## config.mk

```make
export PLATFORM = asap7
export DESIGN_NAME = i2c_bus_monitor
export DESIGN_NICKNAME = d
export VERILOG_FILES = /design/src/rtl/i2c_mon_pkg.sv /design/src/rtl/i2c_mon_fifo.sv /design/src/rtl/i2c_bus_monitor.sv
export SDC_FILE = /design/constraint.sdc
export NUM_CORES = 1
export LEC_CHECK = 0
export BUFFER_PORTS_ARGS = -buffer_cell BUFx2_ASAP7_75t_R
export CAP_MARGIN = 20
export CORE_ASPECT_RATIO = 0.8
export CORE_MARGIN = 1.5
export CORE_UTILIZATION = 65
export CORNER = BC
export CTS_BUF_LIST = BUFx16f_ASAP7_75t_R
export DETAILED_ROUTE_END_ITERATION = 6
export PLACE_DENSITY = 0.88
export SLEW_MARGIN = 0
export SYNTH_ARGS = -nofsm -noshare
export SYNTH_HDL_FRONTEND = slang
export SYNTH_HIERARCHICAL = 1
export SYNTH_MINIMUM_KEEP_SIZE = 0
export SYNTH_SLANG_ARGS = --single-unit
```

## constraint.sdc

```tcl
# times in ps, capacitances in fF
create_clock -name clk -period 465 [get_ports clk]
set_input_delay 0 -clock clk [delete_from_list [all_inputs] [get_ports clk]]
set_output_delay 0 -clock clk [all_outputs]
set_load 0.5 [all_outputs]
```

## src/rtl/i2c_mon_pkg.sv

```systemverilog
// Shared types and constants for the I2C bus monitor.
//   evt_type_e  : event kinds carried in the event FIFO
//   mon_state_e : byte-framing FSM states
//   EVT_W       : packed event record width {type, data, ack, idx, match, rw}
//   pack_evt    : builds a packed event record
package i2c_mon_pkg;

    typedef enum logic [1:0] {
        EVT_START  = 2'd0,
        EVT_RSTART = 2'd1,
        EVT_STOP   = 2'd2,
        EVT_BYTE   = 2'd3
    } evt_type_e;

    typedef enum logic [1:0] {
        ST_IDLE   = 2'd0,
        ST_BITS   = 2'd1,
        ST_ACKBIT = 2'd2
    } mon_state_e;

    localparam int unsigned EVT_W = 17;

    function automatic logic [EVT_W-1:0] pack_evt(
        input evt_type_e  t,
        input logic [7:0] d,
        input logic       a,
        input logic [3:0] i,
        input logic       m,
        input logic       r
    );
        return {t, d, a, i, m, r};
    endfunction

endpackage

```

## src/rtl/i2c_mon_fifo.sv

```systemverilog
// Show-ahead event FIFO for the I2C bus monitor.
// Ports:
//   clk, resetn : system clock, async active-low reset
//   wr_en       : push request; accepted when not full, or when a pop
//                 happens in the same cycle
//   wr_data     : record to push
//   rd_en       : pop request; ignored when empty
//   rd_data     : head record (valid while !empty)
//   full, empty : occupancy flags
module i2c_mon_fifo
    import i2c_mon_pkg::*;
#(
    parameter int unsigned FIFO_DEPTH = 8
) (
    input  logic             clk,
    input  logic             resetn,
    input  logic             wr_en,
    input  logic [EVT_W-1:0] wr_data,
    input  logic             rd_en,
    output logic [EVT_W-1:0] rd_data,
    output logic             full,
    output logic             empty
);

    localparam int unsigned AW = $clog2(FIFO_DEPTH);

    logic [EVT_W-1:0] mem [FIFO_DEPTH];
    logic [AW:0]      wr_ptr;
    logic [AW:0]      rd_ptr;
    logic             do_wr;
    logic             do_rd;

    // Pointers carry one extra wrap bit to tell full from empty.
    assign empty = (wr_ptr == rd_ptr);
    assign full  = (wr_ptr[AW] != rd_ptr[AW]) &&
                   (wr_ptr[AW-1:0] == rd_ptr[AW-1:0]);
    assign do_rd = rd_en && !empty;
    assign do_wr = wr_en && (!full || do_rd);

    always_ff @(posedge clk or negedge resetn) begin
        if (!resetn) begin
            wr_ptr <= '0;
            rd_ptr <= '0;
        end else begin
            if (do_wr) wr_ptr <= wr_ptr + 1'b1;
            if (do_rd) rd_ptr <= rd_ptr + 1'b1;
        end
    end

    // When full with a simultaneous pop, the write lands in the slot being
    // popped; the head read is combinational so it still sees the old value.
    always_ff @(posedge clk) begin
        if (do_wr) mem[wr_ptr[AW-1:0]] <= wr_data;
    end

    assign rd_data = mem[rd_ptr[AW-1:0]];

endmodule

```

## src/rtl/i2c_bus_monitor.sv

```systemverilog
// Passive I2C bus analyzer. Oversamples SCL/SDA, decodes START, repeated
// START, STOP and 9-bit byte frames, and queues events in a ready/valid FIFO.
// Optional feature macro: I2C_MON_GLITCH_FILTER_EN (per-line glitch filter
// of FILTER_LEN clk cycles).
// Ports:
//   clk, resetn          : system clock (>= 8x SCL), async active-low reset
//   scl, sda             : raw bus lines (asynchronous, never driven)
//   evt_valid/evt_ready  : FIFO head handshake
//   evt_type             : 0=START 1=RSTART 2=STOP 3=BYTE
//   evt_data, evt_ack    : byte value and 9th bit for BYTE events, else 0
//   evt_idx              : byte index in transfer (0 = address), saturating
//   evt_match, evt_rw    : latched address match and R/W of the transfer
//   ovf, ovf_clr         : sticky drop flag and its clear pulse
module i2c_bus_monitor
    import i2c_mon_pkg::*;
#(
    parameter int unsigned           NUM_ADDR    = 2,
    parameter logic [NUM_ADDR*7-1:0] MATCH_ADDRS = {7'h25, 7'h50},
    parameter int unsigned           FIFO_DEPTH  = 8,
    parameter int unsigned           FILTER_LEN  = 3
) (
    input  logic       clk,
    input  logic       resetn,
    input  logic       scl,
    input  logic       sda,
    output logic       evt_valid,
    input  logic       evt_ready,
    output logic [1:0] evt_type,
    output logic [7:0] evt_data,
    output logic       evt_ack,
    output logic [3:0] evt_idx,
    output logic       evt_match,
    output logic       evt_rw,
    output logic       ovf,
    input  logic       ovf_clr
);

    if (FIFO_DEPTH < 2 || (FIFO_DEPTH & (FIFO_DEPTH - 1)) != 0) begin : g_bad_depth
        $error("FIFO_DEPTH must be a power of two and at least 2");
    end
    if (FILTER_LEN < 1) begin : g_bad_filter
        $error("FILTER_LEN must be at least 1");
    end

    // ---------------- input path ----------------
    logic [1:0] scl_sync, sda_sync;
    logic       scl_cur, sda_cur;
    logic       scl_prev, sda_prev;

    always_ff @(posedge clk or negedge resetn) begin
        if (!resetn) begin
            scl_sync <= '1;
            sda_sync <= '1;
        end else begin
            scl_sync <= {scl_sync[0], scl};
            sda_sync <= {sda_sync[0], sda};
        end
    end

`ifdef I2C_MON_GLITCH_FILTER_EN
    localparam int unsigned FCW = $clog2(FILTER_LEN + 1);
    logic [FCW-1:0] scl_cnt, sda_cnt;
    logic           scl_filt, sda_filt;

    // A line's filtered value follows only after FILTER_LEN consecutive
    // samples disagree with it; any agreeing sample restarts the count.
    always_ff @(posedge clk or negedge resetn) begin
        if (!resetn) begin
            scl_filt <= 1'b1;
            sda_filt <= 1'b1;
            scl_cnt  <= '0;
            sda_cnt  <= '0;
        end else begin
            if (scl_sync[1] == scl_filt) begin
                scl_cnt <= '0;
            end else if (scl_cnt == FCW'(FILTER_LEN - 1)) begin
                scl_filt <= scl_sync[1];
                scl_cnt  <= '0;
            end else begin
                scl_cnt <= scl_cnt + 1'b1;
            end
            if (sda_sync[1] == sda_filt) begin
                sda_cnt <= '0;
            end else if (sda_cnt == FCW'(FILTER_LEN - 1)) begin
                sda_filt <= sda_sync[1];
                sda_cnt  <= '0;
            end else begin
                sda_cnt <= sda_cnt + 1'b1;
            end
        end
    end

    assign scl_cur = scl_filt;
    assign sda_cur = sda_filt;
`else
    assign scl_cur = scl_sync[1];
    assign sda_cur = sda_sync[1];
`endif

    always_ff @(posedge clk or negedge resetn) begin
        if (!resetn) begin
            scl_prev <= 1'b1;
            sda_prev <= 1'b1;
        end else begin
            scl_prev <= scl_cur;
            sda_prev <= sda_cur;
        end
    end

    // SDA edges count as conditions only with SCL high on both samples, so a
    // simultaneous SCL/SDA change is never a condition.
    logic start_cond, stop_cond, scl_rise;
    assign start_cond = scl_prev && scl_cur &&  sda_prev && !sda_cur;
    assign stop_cond  = scl_prev && scl_cur && !sda_prev &&  sda_cur;
    assign scl_rise   = !scl_prev && scl_cur;

    // ---------------- framing FSM ----------------
    mon_state_e       state_q, state_d;
    logic [7:0]       shift_q, shift_d;
    logic [2:0]       bitcnt_q, bitcnt_d;
    logic [3:0]       idx_q, idx_d;
    logic             match_q, match_d;
    logic             rw_q, rw_d;
    logic             push_q, push_d;
    logic [EVT_W-1:0] rec_q, rec_d;
    logic             addr_hit;

    always_comb begin
        addr_hit = 1'b0;
        for (int unsigned i = 0; i < NUM_ADDR; i++) begin
            if (MATCH_ADDRS[i*7 +: 7] == shift_q[7:1]) addr_hit = 1'b1;
        end
    end

    always_ff @(posedge clk or negedge resetn) begin
        if (!resetn) begin
            state_q  <= ST_IDLE;
            shift_q  <= '0;
            bitcnt_q <= '0;
            idx_q    <= '0;
            match_q  <= 1'b0;
            rw_q     <= 1'b0;
            push_q   <= 1'b0;
            rec_q    <= '0;
        end else begin
            state_q  <= state_d;
            shift_q  <= shift_d;
            bitcnt_q <= bitcnt_d;
            idx_q    <= idx_d;
            match_q  <= match_d;
            rw_q     <= rw_d;
            push_q   <= push_d;
            rec_q    <= rec_d;
        end
    end

    always_comb begin
        state_d  = state_q;
        shift_d  = shift_q;
        bitcnt_d = bitcnt_q;
        idx_d    = idx_q;
        match_d  = match_q;
        rw_d     = rw_q;
        push_d   = 1'b0;
        rec_d    = '0;

        if (state_q == ST_IDLE) begin
            // Everything but START is ignored while idle.
            if (start_cond) begin
                push_d   = 1'b1;
                rec_d    = pack_evt(EVT_START, 8'h00, 1'b0, 4'd0, match_q, rw_q);
                state_d  = ST_BITS;
                bitcnt_d = '0;
                idx_d    = '0;
            end
        end else if (start_cond) begin
            // Any partially shifted byte is discarded.
            push_d   = 1'b1;
            rec_d    = pack_evt(EVT_RSTART, 8'h00, 1'b0, 4'd0, match_q, rw_q);
            state_d  = ST_BITS;
            bitcnt_d = '0;
            idx_d    = '0;
        end else if (stop_cond) begin
            push_d  = 1'b1;
            rec_d   = pack_evt(EVT_STOP, 8'h00, 1'b0, idx_q, match_q, rw_q);
            state_d = ST_IDLE;
        end else if (scl_rise) begin
            if (state_q == ST_BITS) begin
                shift_d = {shift_q[6:0], sda_cur};
                if (bitcnt_q == 3'd7) begin
                    state_d = ST_ACKBIT;
                end else begin
                    bitcnt_d = bitcnt_q + 1'b1;
                end
            end else begin
                // Address byte updates the latched match/rw and reports them.
                if (idx_q == 4'd0) begin
                    match_d = addr_hit;
                    rw_d    = shift_q[0];
                end
                push_d   = 1'b1;
                rec_d    = pack_evt(EVT_BYTE, shift_q, sda_cur, idx_q, match_d, rw_d);
                idx_d    = (idx_q == 4'hF) ? 4'hF : idx_q + 1'b1;
                bitcnt_d = '0;
                state_d  = ST_BITS;
            end
        end
    end

    // ---------------- event FIFO ----------------
    logic [EVT_W-1:0] head;
    logic             fifo_full, fifo_empty;

    i2c_mon_fifo #(
        .FIFO_DEPTH (FIFO_DEPTH)
    ) u_fifo (
        .clk     (clk),
        .resetn  (resetn),
        .wr_en   (push_q),
        .wr_data (rec_q),
        .rd_en   (evt_ready),
        .rd_data (head),
        .full    (fifo_full),
        .empty   (fifo_empty)
    );

    // A full FIFO is never empty, so a pop that frees a slot is just evt_ready.
    always_ff @(posedge clk or negedge resetn) begin
        if (!resetn) begin
            ovf <= 1'b0;
        end else if (push_q && fifo_full && !evt_ready) begin
            ovf <= 1'b1;
        end else if (ovf_clr) begin
            ovf <= 1'b0;
        end
    end

    logic [EVT_W-1:0] head_out;
    assign head_out  = fifo_empty ? '0 : head;
    assign evt_valid = !fifo_empty;
    assign evt_type  = head_out[16:15];
    assign evt_data  = head_out[14:7];
    assign evt_ack   = head_out[6];
    assign evt_idx   = head_out[5:2];
    assign evt_match = head_out[1];
    assign evt_rw    = head_out[0];

endmodule

```

==> out/summary.txt, run 1 <==
first-pass GRT wire length - 3990 um
crit path DAT - 330 ps
RD Place Congestion - 0.566
max-slew violation count - 0
Startpoint Class - flop
Compound-Gate Fraction of Synth Area - 22.4%
die width - 19.2 um
Final setup viols - 0
clock tree buffer depth - 2
H-tree depth - 4
die height - 15.9 um
asr flop ratio synth - 27.7%
drt drc - 0
DRC marker count from the first detailed-route iteration - 270
final wirelength - 2520 um
CP required - 465 ps
number of non-filler instances in the completed layout - 1212
Buf/Inv on CP - 2
worst path cell trace - BUFx6f > OA211x2 > OR3x1 > OA21x2 > AND2x2 > BUFx2
Cell Pwr Density - 22800 mW/mm2
vias post-DR - 9221
largest net degree at the start of global routing - 83
mapped cell area - 136 um2
Critical R2R Launch - u_fifo/rd_ptr[1]
Congestion Overflow GR - 0
largest family of logic cells by synthesized area - compound AO/OA/AOI/OAI gates
All-Layer GR Usage - 10.0%
Worst R2R Setup Slack - 139 ps
Starting Density - 66.3%
synthesis-to-layout area growth - 6.15%
final cycle utilization of the critical path - 71.0%
total CTS buffers - 17
Distinct cells, synth - 40
die area - 305 um2
CTS root buffer - BUFx16f
status - complete, no violations
Worst R2R Path Depth - 4
mean number of vias per cell - 7.61
Core Region - 205 um2
clock-pin slew on the worst setup and hold paths - 11 ps
WS Path Type - reg2out
syn_area_per_cell - 0.127 um2
xor/xnor share of the synthesized area - 1.80%
Fin Setup TNS - 0 ps
Critical Path Sink Type - output port
I/O Buffers - 24
Main synth FF type - DFFHQNx1
share of layout cells above drive strength 1 - 31.2%
worst skew pair latency - 48 ps
Seq/Total Area, Yosys - 43.7%
worst clock skew - 5.65 ps
FILL cells - 979
CP max stage cell - OA211x2
# Post-CTS Setup Buffers - 0
crit-path leading delay family - compound AO/OA/AOI/OAI gates
antenna cell count - 0
I/O pins - 25
post-layout minimum cycle time - 330 ps
Avg WL per Cell - 2.08 um
Worst VDD drop - 10.0 mV
worst-path maximum fanout - 82
adder-cell share of the synthesized area - 0%
commonest non-fill, non-tap cell in the layout - INVx1
endpoints failing hold - 0
dpl cells - 1158
DP Wirelength - 1570 um
Post-DRT Antenna Nets - 0
Pre-antenna DRT Iters - 4
Slew Limit Headroom - 28.0%
Clock Sinks - 188
Max Cap Viol - 0
Tightest Pin Transition - 230 ps
simple-gate share of the synthesized area - 20.9%
row cnt - 47
worst hold path type - in2async
final net count - 1111
Synthesis Warnings - 33
vias in the first global route - 8162
RR Endpoint - u_fifo/wr_ptr[3]
RSZ-0062 raised after global routing - no
Mapped Cells - 1074
worst hold slack - 4.11 ps
P_leak - 83.6 nW
FF+latch count, synth - 188
maximum clock frequency - 3.03 GHz
delay of the slowest critical-path stage - 77 ps
CTS tree - done
commonest cells after routing, fill and taps aside - 172 x INVx1, 149 x OR3x1, 146 x OA21x2, 136 x DFFHQNx1, 62 x NAND2x1
per-layer routing:
layer | track usage (%) | up-vias | wire [um]
M7 | 0 | - | 0
M6 | 0 | 0 | 1
M5 | 1.85 | 3 | 44
M4 | 2.34 | 51 | 275
M3 | 20.5 | 639 | 1250
M2 | 24.1 | 5000 | 945
M1 | - | 3528 | -
registers in the layout, summed over array words and instances, names as in the netlist, 2 cells and up:
register	cells
sda_sync	2
u_fifo/rd_ptr	4
idx_q	4
scl_sync	2
rec_q	17
state_q	2
u_fifo/wr_ptr	4
shift_q	8
u_fifo/mem	136
bitcnt_q	3
cell families after synthesis:
kind of cell    after synthesis
compound gates              293
other cells                   2
simple gates                313
buf+inv                     263
flops                       188
xor+xnor                     15
tightest hold or removal path, cell delays in order:
cell and delay (ps):
BUFx2 10, BUFx2 11, BUFx2 11, BUFx2 41
what timing repair did:
item                      CTS  global route
gates resized for setup     0             0
hold endpoints to repair   53             1
hold buffers               21             1
through the flow:
| stage | utilization, % | setup slack, ps | cell area (um2) | total power, mW |
|---|---|---|---|---|
| 6_report | 70.4 | 135 | 144 | 3.28 |
| 5_1_grt | 70.4 | 130 | 144 | 3.37 |
| 4_1_cts | 70.4 | 136 | 144 | 3.27 |
| 3_5_place_dp | 66.3 | 150 | 136 | 2.66 |
| 3_3_place_gp | 66.3 | 155 | 136 | 2.64 |
| 2_1_floorplan | - | 268 | 138 | 2.50 |
worst max path at each step:
stage | cells after the start | slack (ps) | from | to
2_1_floorplan | 6 | 268 | u_fifo/wr_ptr[3] | u_fifo/mem[7][3]
3_3_place_gp | 4 | 155 | u_fifo/rd_ptr[1] | u_fifo/wr_ptr[3]
3_5_place_dp | 5 | 150 | u_fifo/rd_ptr[1] | u_fifo/mem[5][9]
4_1_cts | 7 | 136 | u_fifo/rd_ptr[0] | evt_type[0]
5_1_grt | 4 | 130 | u_fifo/rd_ptr[1] | u_fifo/wr_ptr[3]
6_report | 6 | 135 | u_fifo/rd_ptr[0] | evt_data[2]
cell usage after synthesis (2+ instances only):
cell,count,area [um2]
BUFx2,70,5.10
OR4x1,9,0.919
AND3x1,10,0.875
OA21x2,146,14.9
OA211x2,53,6.18
OR3x1,149,13.0
DFFHQNx1,136,39.7
NOR2x1,32,2.80
AND2x2,29,2.54
TIEHIx1,2,0.0875
NOR2x2,7,1.02
BUFx6f,6,0.875
XNOR2x1,2,0.350
AOI21x1,23,2.68
NAND2x1,62,5.42
INVx1,169,7.39
BUFx3,13,1.14
AND4x1,6,0.612
DFFASRHQNx1,52,19.7
OR5x1,2,0.233
OAI21x1,4,0.467
XOR2x2,5,0.802
XNOR2x2,7,1.12
INVx2,2,0.117
AO21x1,53,4.64
AO21x2,11,1.12
power by group:
part | switching, mW | internal [mW]
clock network | 0.263 | 0.350
logic | 0.628 | 0.818
registers | 0.184 | 1.04
total | 1.07 | 2.21
area by class of cell:
cell class	instances	area, um2	share of cell area, %
multi-input combinational	621	61.3	42.5
timing repair buffer	53	4.08	2.83
clock buffer	17	5.45	3.78
inverter	172	7.60	5.27
sequential	188	59.4	41.2
clock inverter	15	1.39	0.960
tie	52	2.27	1.58
tap	94	2.74	1.90
Power figures use the tool's default switching activity.
==> inputs of run 2 (changes only) <==
CORE_UTILIZATION = 56   (was 65)
PLACE_DENSITY = 0.81   (was 0.88)
clock period = 270 ps   (was 465 ps; I/O delays follow)
==> out/summary.txt, run 2 (synthesized netlist as in run 1, its figures left out) <==
crit path DAT - 268 ps (was 330 ps)
antenna cell count - 0 (unchanged)
Slew Limit Headroom - 61.6% (was 28.0%)
worst path cell trace - BUFx5 > OA211x2 > OR3x1 > OA21x2 > AND2x2 > BUFx2 (was BUFx6f > OA211x2 > OR3x1 > OA21x2 > AND2x2 > BUFx2)
final cycle utilization of the critical path - 99.3%
Final setup viols - 0 (unchanged)
die height - 16.9 um (was 15.9 um)
die width - 20.4 um (was 19.2 um)
total CTS buffers - 17 (unchanged)
final net count - 1133 (was 1111)
Worst VDD drop - 11.0 mV (was 10.0 mV)
Worst R2R Setup Slack - 7 ps (was 139 ps)
Starting Density - 56.8% (was 66.3%)
I/O pins - 25 (unchanged)
maximum clock frequency - 3.73 GHz
vias post-DR - 9172 (was 9221)
Critical R2R Launch - u_fifo/wr_ptr[1] (was u_fifo/rd_ptr[1])
Worst R2R Path Depth - 5 (was 4)
Pre-antenna DRT Iters - 4 (unchanged)
CP max stage cell - DFFASRHQNx1 (was OA211x2)
commonest cells after routing, fill and taps aside - 167 x INVx1, 149 x OR3x1, 146 x OA21x2, 136 x DFFHQNx1, 62 x NAND2x1 (was 172 x INVx1, 149 x OR3x1, 146 x OA21x2, 136 x DFFHQNx1, 62 x NAND2x1)
CP required - 270 ps (was 465 ps)
Tightest Pin Transition - 123 ps (was 230 ps)
worst clock skew - 5.79 ps (was 5.65 ps)
CTS tree - done (unchanged)
endpoints failing hold - 0 (unchanged)
delay of the slowest critical-path stage - 55 ps (was 77 ps)
DRC marker count from the first detailed-route iteration - 226 (was 270)
RR Endpoint - u_fifo/mem[1][12] (was u_fifo/wr_ptr[3])
share of layout cells above drive strength 1 - 33.0% (was 31.2%)
post-layout minimum cycle time - 268 ps
Critical Path Sink Type - output port (unchanged)
Startpoint Class - flop (unchanged)
Avg WL per Cell - 2.10 um (was 2.08 um)
design area - 147 um2 (was 144 um2)
worst hold path type - in2async (unchanged)
commonest non-fill, non-tap cell in the layout - INVx1 (unchanged)
FILL cells - 1219 (was 979)
die area - 346 um2 (was 305 um2)
PnR worst setup slack - 1.92 ps (was 135 ps)
Post-DRT Antenna Nets - 0 (unchanged)
WS Path Type - reg2out (unchanged)
Core Region - 239 um2 (was 205 um2)
mean number of vias per cell - 7.38 (was 7.61)
clock-pin slew on the worst setup and hold paths - 13 ps (was 11 ps)
status - complete, no violations (unchanged)
final wirelength - 2610 um (was 2520 um)
Register Area - 59.4 um2 (unchanged)
All-Layer GR Usage - 9.20% (was 10.0%)
clock tree buffer depth - 2 (unchanged)
first-pass GRT wire length - 4070 um (was 3990 um)
Fin Setup TNS - 0 ps (unchanged)
multi-input logic area - 61.3 um2 (unchanged)
largest net degree at the start of global routing - 66 (was 83)
P_leak - 86.7 nW (was 83.6 nW)
worst-path maximum fanout - 45 (was 82)
row cnt - 51 (was 47)
H-tree depth - 4 (unchanged)
drt drc - 0 (unchanged)
Clock Sinks - 188 (unchanged)
CTS root buffer - BUFx16f (unchanged)
synthesis-to-layout area growth - 8.21% (was 6.15%)
Placed Instance Area - 138 um2 (was 136 um2)
vias in the first global route - 8168 (was 8162)
Post-Place Worst Slack - 27.3 ps (was 150 ps)
RD Place Congestion - 0.552 (was 0.566)
RSZ-0062 raised after global routing - no (unchanged)
DP Wirelength - 1660 um (was 1570 um)
Max Cap Viol - 0 (unchanged)
worst skew pair latency - 49 ps (was 48 ps)
Cell Pwr Density - 39100 mW/mm2 (was 22800 mW/mm2)
Congestion Overflow GR - 0 (unchanged)
total power - 5.76 mW (was 3.28 mW)
max reg flops - 136 (unchanged)
I/O Buffers - 24 (unchanged)
max-slew violation count - 0 (unchanged)
[run 2: changes by cell type in the layout (fill, tap and decap cells not counted), sizes merged]
cell	delta
BUF	+24
INV	-1
CKINVDC	-1
[run 2: power breakdown]
part / leakage [nW] / switching [mW] / internal (mW) / total [mW]
registers: 26.9 / 0.290 / 1.79 / 2.08
clock network: 6.98 / 0.467 / 0.667 / 1.13
logic: 52.8 / 1.11 / 1.43 / 2.54
total: 86.7 / 1.86 / 3.89 / 5.76
[run 2: how the worst max path moves through the flow]
stage | startpoint | end | slack, ps | cells after the start
after global placement | u_fifo/wr_ptr[1] | u_fifo/wr_ptr[3] | 31 | 5
after detailed placement | u_fifo/wr_ptr[1] | u_fifo/wr_ptr[3] | 27 | 5
after CTS | u_fifo/wr_ptr[0] | evt_data[7] | 2 | 7
after global routing | u_fifo/rd_ptr[0] | evt_ack | 1 | 6
final | u_fifo/rd_ptr[0] | evt_data[0] | 2 | 6
after floorplan | u_fifo/wr_ptr[3] | u_fifo/mem[7][3] | 73 | 6
[run 2: metal layers]
metal / vias up / wire, um / GRT usage [%]
M6: 0 / 0 / 0
M7: - / 0 / 0
M5: 0 / 30 / 1.53
M1: 3572 / - / -
M3: 540 / 1290 / 18.7
M2: 5021 / 1020 / 22.3
M4: 39 / 271 / 2.26
[run 2: area by class of cell]
class	instances	area share (%)
clock inverter	13	0.734
multi-input combinational	621	41.7
clock buffer	19	4.14
timing repair buffer	75	4.26
tap	102	2.02
inverter	172	5.20
tie	52	1.55
sequential	188	40.4
[run 2: through the flow]
step / utilization [%] / hold slack [ps] / cells
2_1_floorplan: - / -25.8 / 1124
3_3_place_gp: 57.5 / 1.18 / 1184
3_5_place_dp: 57.5 / 1.14 / 1184
4_1_cts: 61.3 / 4.84 / 1241
5_1_grt: 61.4 / 6.87 / 1242
6_report: 61.4 / 5.32 / 1242
[run 2: critical path: cells and delay by family, from the launching register on]
kind                   cells  cell delay, ps
AOI/OAI and AO/OA          2              55
buffers and inverters      2              48
DFF                        1              55
and+or+nand+nor            2              34
[run 2: what timing repair did]
action,in CTS,in global routing
pin swaps,0,0
setup buffers,1,1
hold buffers,24,0
resized for setup,2,8
hold endpoints to repair,43,0
endpoints found under the setup margin,18,17
==> inputs of run 3 (changes only) <==
clock period = 245 ps   (was 270 ps; I/O delays follow)
==> out/summary.txt, run 3 (synthesized netlist as in run 1, its figures left out) <==
status - finished with violations (was complete, no violations)
failing checks - negative setup slack
CP Launch Point - u_fifo/wr_ptr[1] (was u_fifo/rd_ptr[0])
clock tree buffer depth - 2 (unchanged)
Worst VDD drop - 13.8 mV (was 11.0 mV)
Clock Sinks - 188 (unchanged)
Startpoint Class - flop (unchanged)
worst hold path type - in2async (unchanged)
synthesis-to-layout area growth - 11.1% (was 8.21%)
grt M2 use - 22.5% (was 22.3%)
layer with the highest usage - M2 (unchanged)
Seq pwr share - 35.1% (was 36.2%)
H-tree depth - 4 (unchanged)
mean number of vias per cell - 7.46 (was 7.38)
Buf/Inv on CP - 2 (unchanged)
multi-input logic area - 61.4 um2 (was 61.3 um2)
total CTS buffers - 17 (unchanged)
Core Util, Final - 63.0% (was 61.4%)
Core Region - 239 um2 (unchanged)
worst hold slack - 2.63 ps (was 5.32 ps)
row cnt - 51 (unchanged)
Cell Pwr Density - 43300 mW/mm2 (was 39100 mW/mm2)
largest net degree at the start of global routing - 115 (was 66)
Pint - 4.42 mW (was 3.89 mW)
vias post-DR - 9357 (was 9172)
FILL cells - 1139 (was 1219)
crit path DAT - 295 ps (was 268 ps)
CTS root buffer - BUFx16f (unchanged)
final net count - 1146 (was 1133)
M3 Track Usage GR - 19.0% (was 18.7%)
CTS tree - done (unchanged)
worst clock skew - 5.31 ps (was 5.79 ps)
I/O pins - 25 (unchanged)
final cycle utilization of the critical path - 104%
Critical Path Sink Type - flop (was output port)
die area - 346 um2 (unchanged)
commonest non-fill, non-tap cell in the layout - INVx1 (unchanged)
Logic pwr share - 44.5% (was 44.1%)
crit-path leading delay family - flip-flops (unchanged)
Slew Limit Headroom - 48.3% (was 61.6%)
Register Area - 59.4 um2 (unchanged)
antenna cell count - 0 (unchanged)
die height - 16.9 um (unchanged)
post-layout minimum cycle time - 255 ps
NetSw - 2.12 mW (was 1.86 mW)
All-Layer GR Usage - 9.30% (was 9.20%)
Congestion Overflow GR - 0 (unchanged)
first-pass GRT wire length - 4100 um (was 4070 um)
worst path cell trace - XNOR2x1 > AND5x2 > BUFx24 > NOR2x2 > BUFx6f > OA21x2 (was BUFx5 > OA211x2 > OR3x1 > OA21x2 > AND2x2 > BUFx2)
Clock Power Share - 20.3% (was 19.7%)
max-slew violation count - 0 (unchanged)
Starting Density - 56.8% (unchanged)
worst skew pair latency - 48 ps (was 49 ps)
clock-pin slew on the worst setup and hold paths - 11 ps (was 13 ps)
PnR worst setup slack - -9.52 ps (was 1.92 ps)
Post-Place Worst Slack - 15.1 ps (was 27.3 ps)
final wirelength - 2680 um (was 2610 um)
M4 Usage GRT - 2.12% (was 2.26%)
WS Path Type - reg2reg (was reg2out)
Tightest Pin Transition - 165 ps (was 123 ps)
P_leak - 90.6 nW (was 86.7 nW)
Max Cap Viol - 0 (unchanged)
maximum clock frequency - 3.93 GHz
Post-DRT Antenna Nets - 0 (unchanged)
max reg flops - 136 (unchanged)
CP required - 286 ps (was 270 ps)
Final setup viols - 81 (was 0)
worst-path maximum fanout - 114 (was 45)
endpoints failing hold - 0 (unchanged)
die width - 20.4 um (unchanged)
I/O Buffers - 24 (unchanged)
RD Place Congestion - 0.555 (was 0.552)
sw frac - 32.4% (about the same)
CP max stage cell - DFFASRHQNx1 (unchanged)
Critical R2R Launch - u_fifo/wr_ptr[1] (unchanged)
commonest cells after routing, fill and taps aside - 167 x INVx1, 149 x OR3x1, 146 x OA21x2, 136 x DFFHQNx1, 62 x NAND2x1 (unchanged)
total power - 6.54 mW (was 5.76 mW)
vias in the first global route - 8141 (was 8168)
delay of the slowest critical-path stage - 64 ps (was 55 ps)
DRC marker count from the first detailed-route iteration - 305 (was 226)
Avg WL per Cell - 2.14 um (was 2.10 um)
DP Wirelength - 1690 um (was 1660 um)
Pre-antenna DRT Iters - 4 (unchanged)
share of layout cells above drive strength 1 - 33.7% (was 33.0%)
drt drc - 0 (unchanged)
RSZ-0062 raised after global routing - yes (was no)
run 3: area by class of cell:
| cell class | count | share of cell area, % |
|---|---|---|
| clock buffers | 20 | 4.25 |
| clock inverters | 12 | 1.59 |
| inverters | 172 | 5.06 |
| multi-input cells | 621 | 40.7 |
| flip-flops and latches | 188 | 39.3 |
| well taps | 102 | 1.97 |
| tie cells | 52 | 1.51 |
| repair buffers | 88 | 5.62 |
run 3: timing repair:
action	CTS	global route
gates cloned	2	1
endpoints found under the hold margin	32	0
pin swaps	1	4
hold buffers	21	0
setup buffers	5	5
gates resized for setup	10	6
setup endpoints to repair	18	64
run 3: final timing paths:
kind | slack, ps | end | cells after the start
max | -10 | u_fifo/mem[1][11] | 6
min | 3 | rec_q[4] | 5
max reg2reg | -10 | u_fifo/mem[1][11] | 6
min reg2reg | 30 | scl_sync[1] | 1
max in group asynchronous | 173 | scl_sync[1] | 5
min in group clk | 10 | u_fifo/rd_ptr[0] | 6
run 3: tightest hold or removal path, cell delays in order:
cell	delay, ps
BUFx2	10
BUFx2	11
BUFx2	11
BUFx2	16
BUFx3	22
run 3: per-layer routing:
metal | wire length, um | vias up
M1 | - | 3596
M2 | 1000 | 5101
M3 | 1330 | 611
M4 | 298 | 47
M5 | 56 | 2
M6 | 0 | 0
M7 | 0 | -
run 3: power groups by stage:
stage	clock network [mW]	registers, mW	logic [mW]
detailed placement	0	2.33	2.78
global placement	0	2.32	2.76
finish	1.33	2.30	2.91
CTS	1.33	2.29	2.86
floorplan	0	2.28	2.46
global route	1.37	2.32	3.03
run 3: stage by stage:
step	setup TNS, ps	cell area, um2	std cells
finish	-405	151	1255
global route	-167	151	1255
CTS	-80.6	150	1249
detailed placement	0	139	1189
global placement	0	139	1189
floorplan	0	138	1124
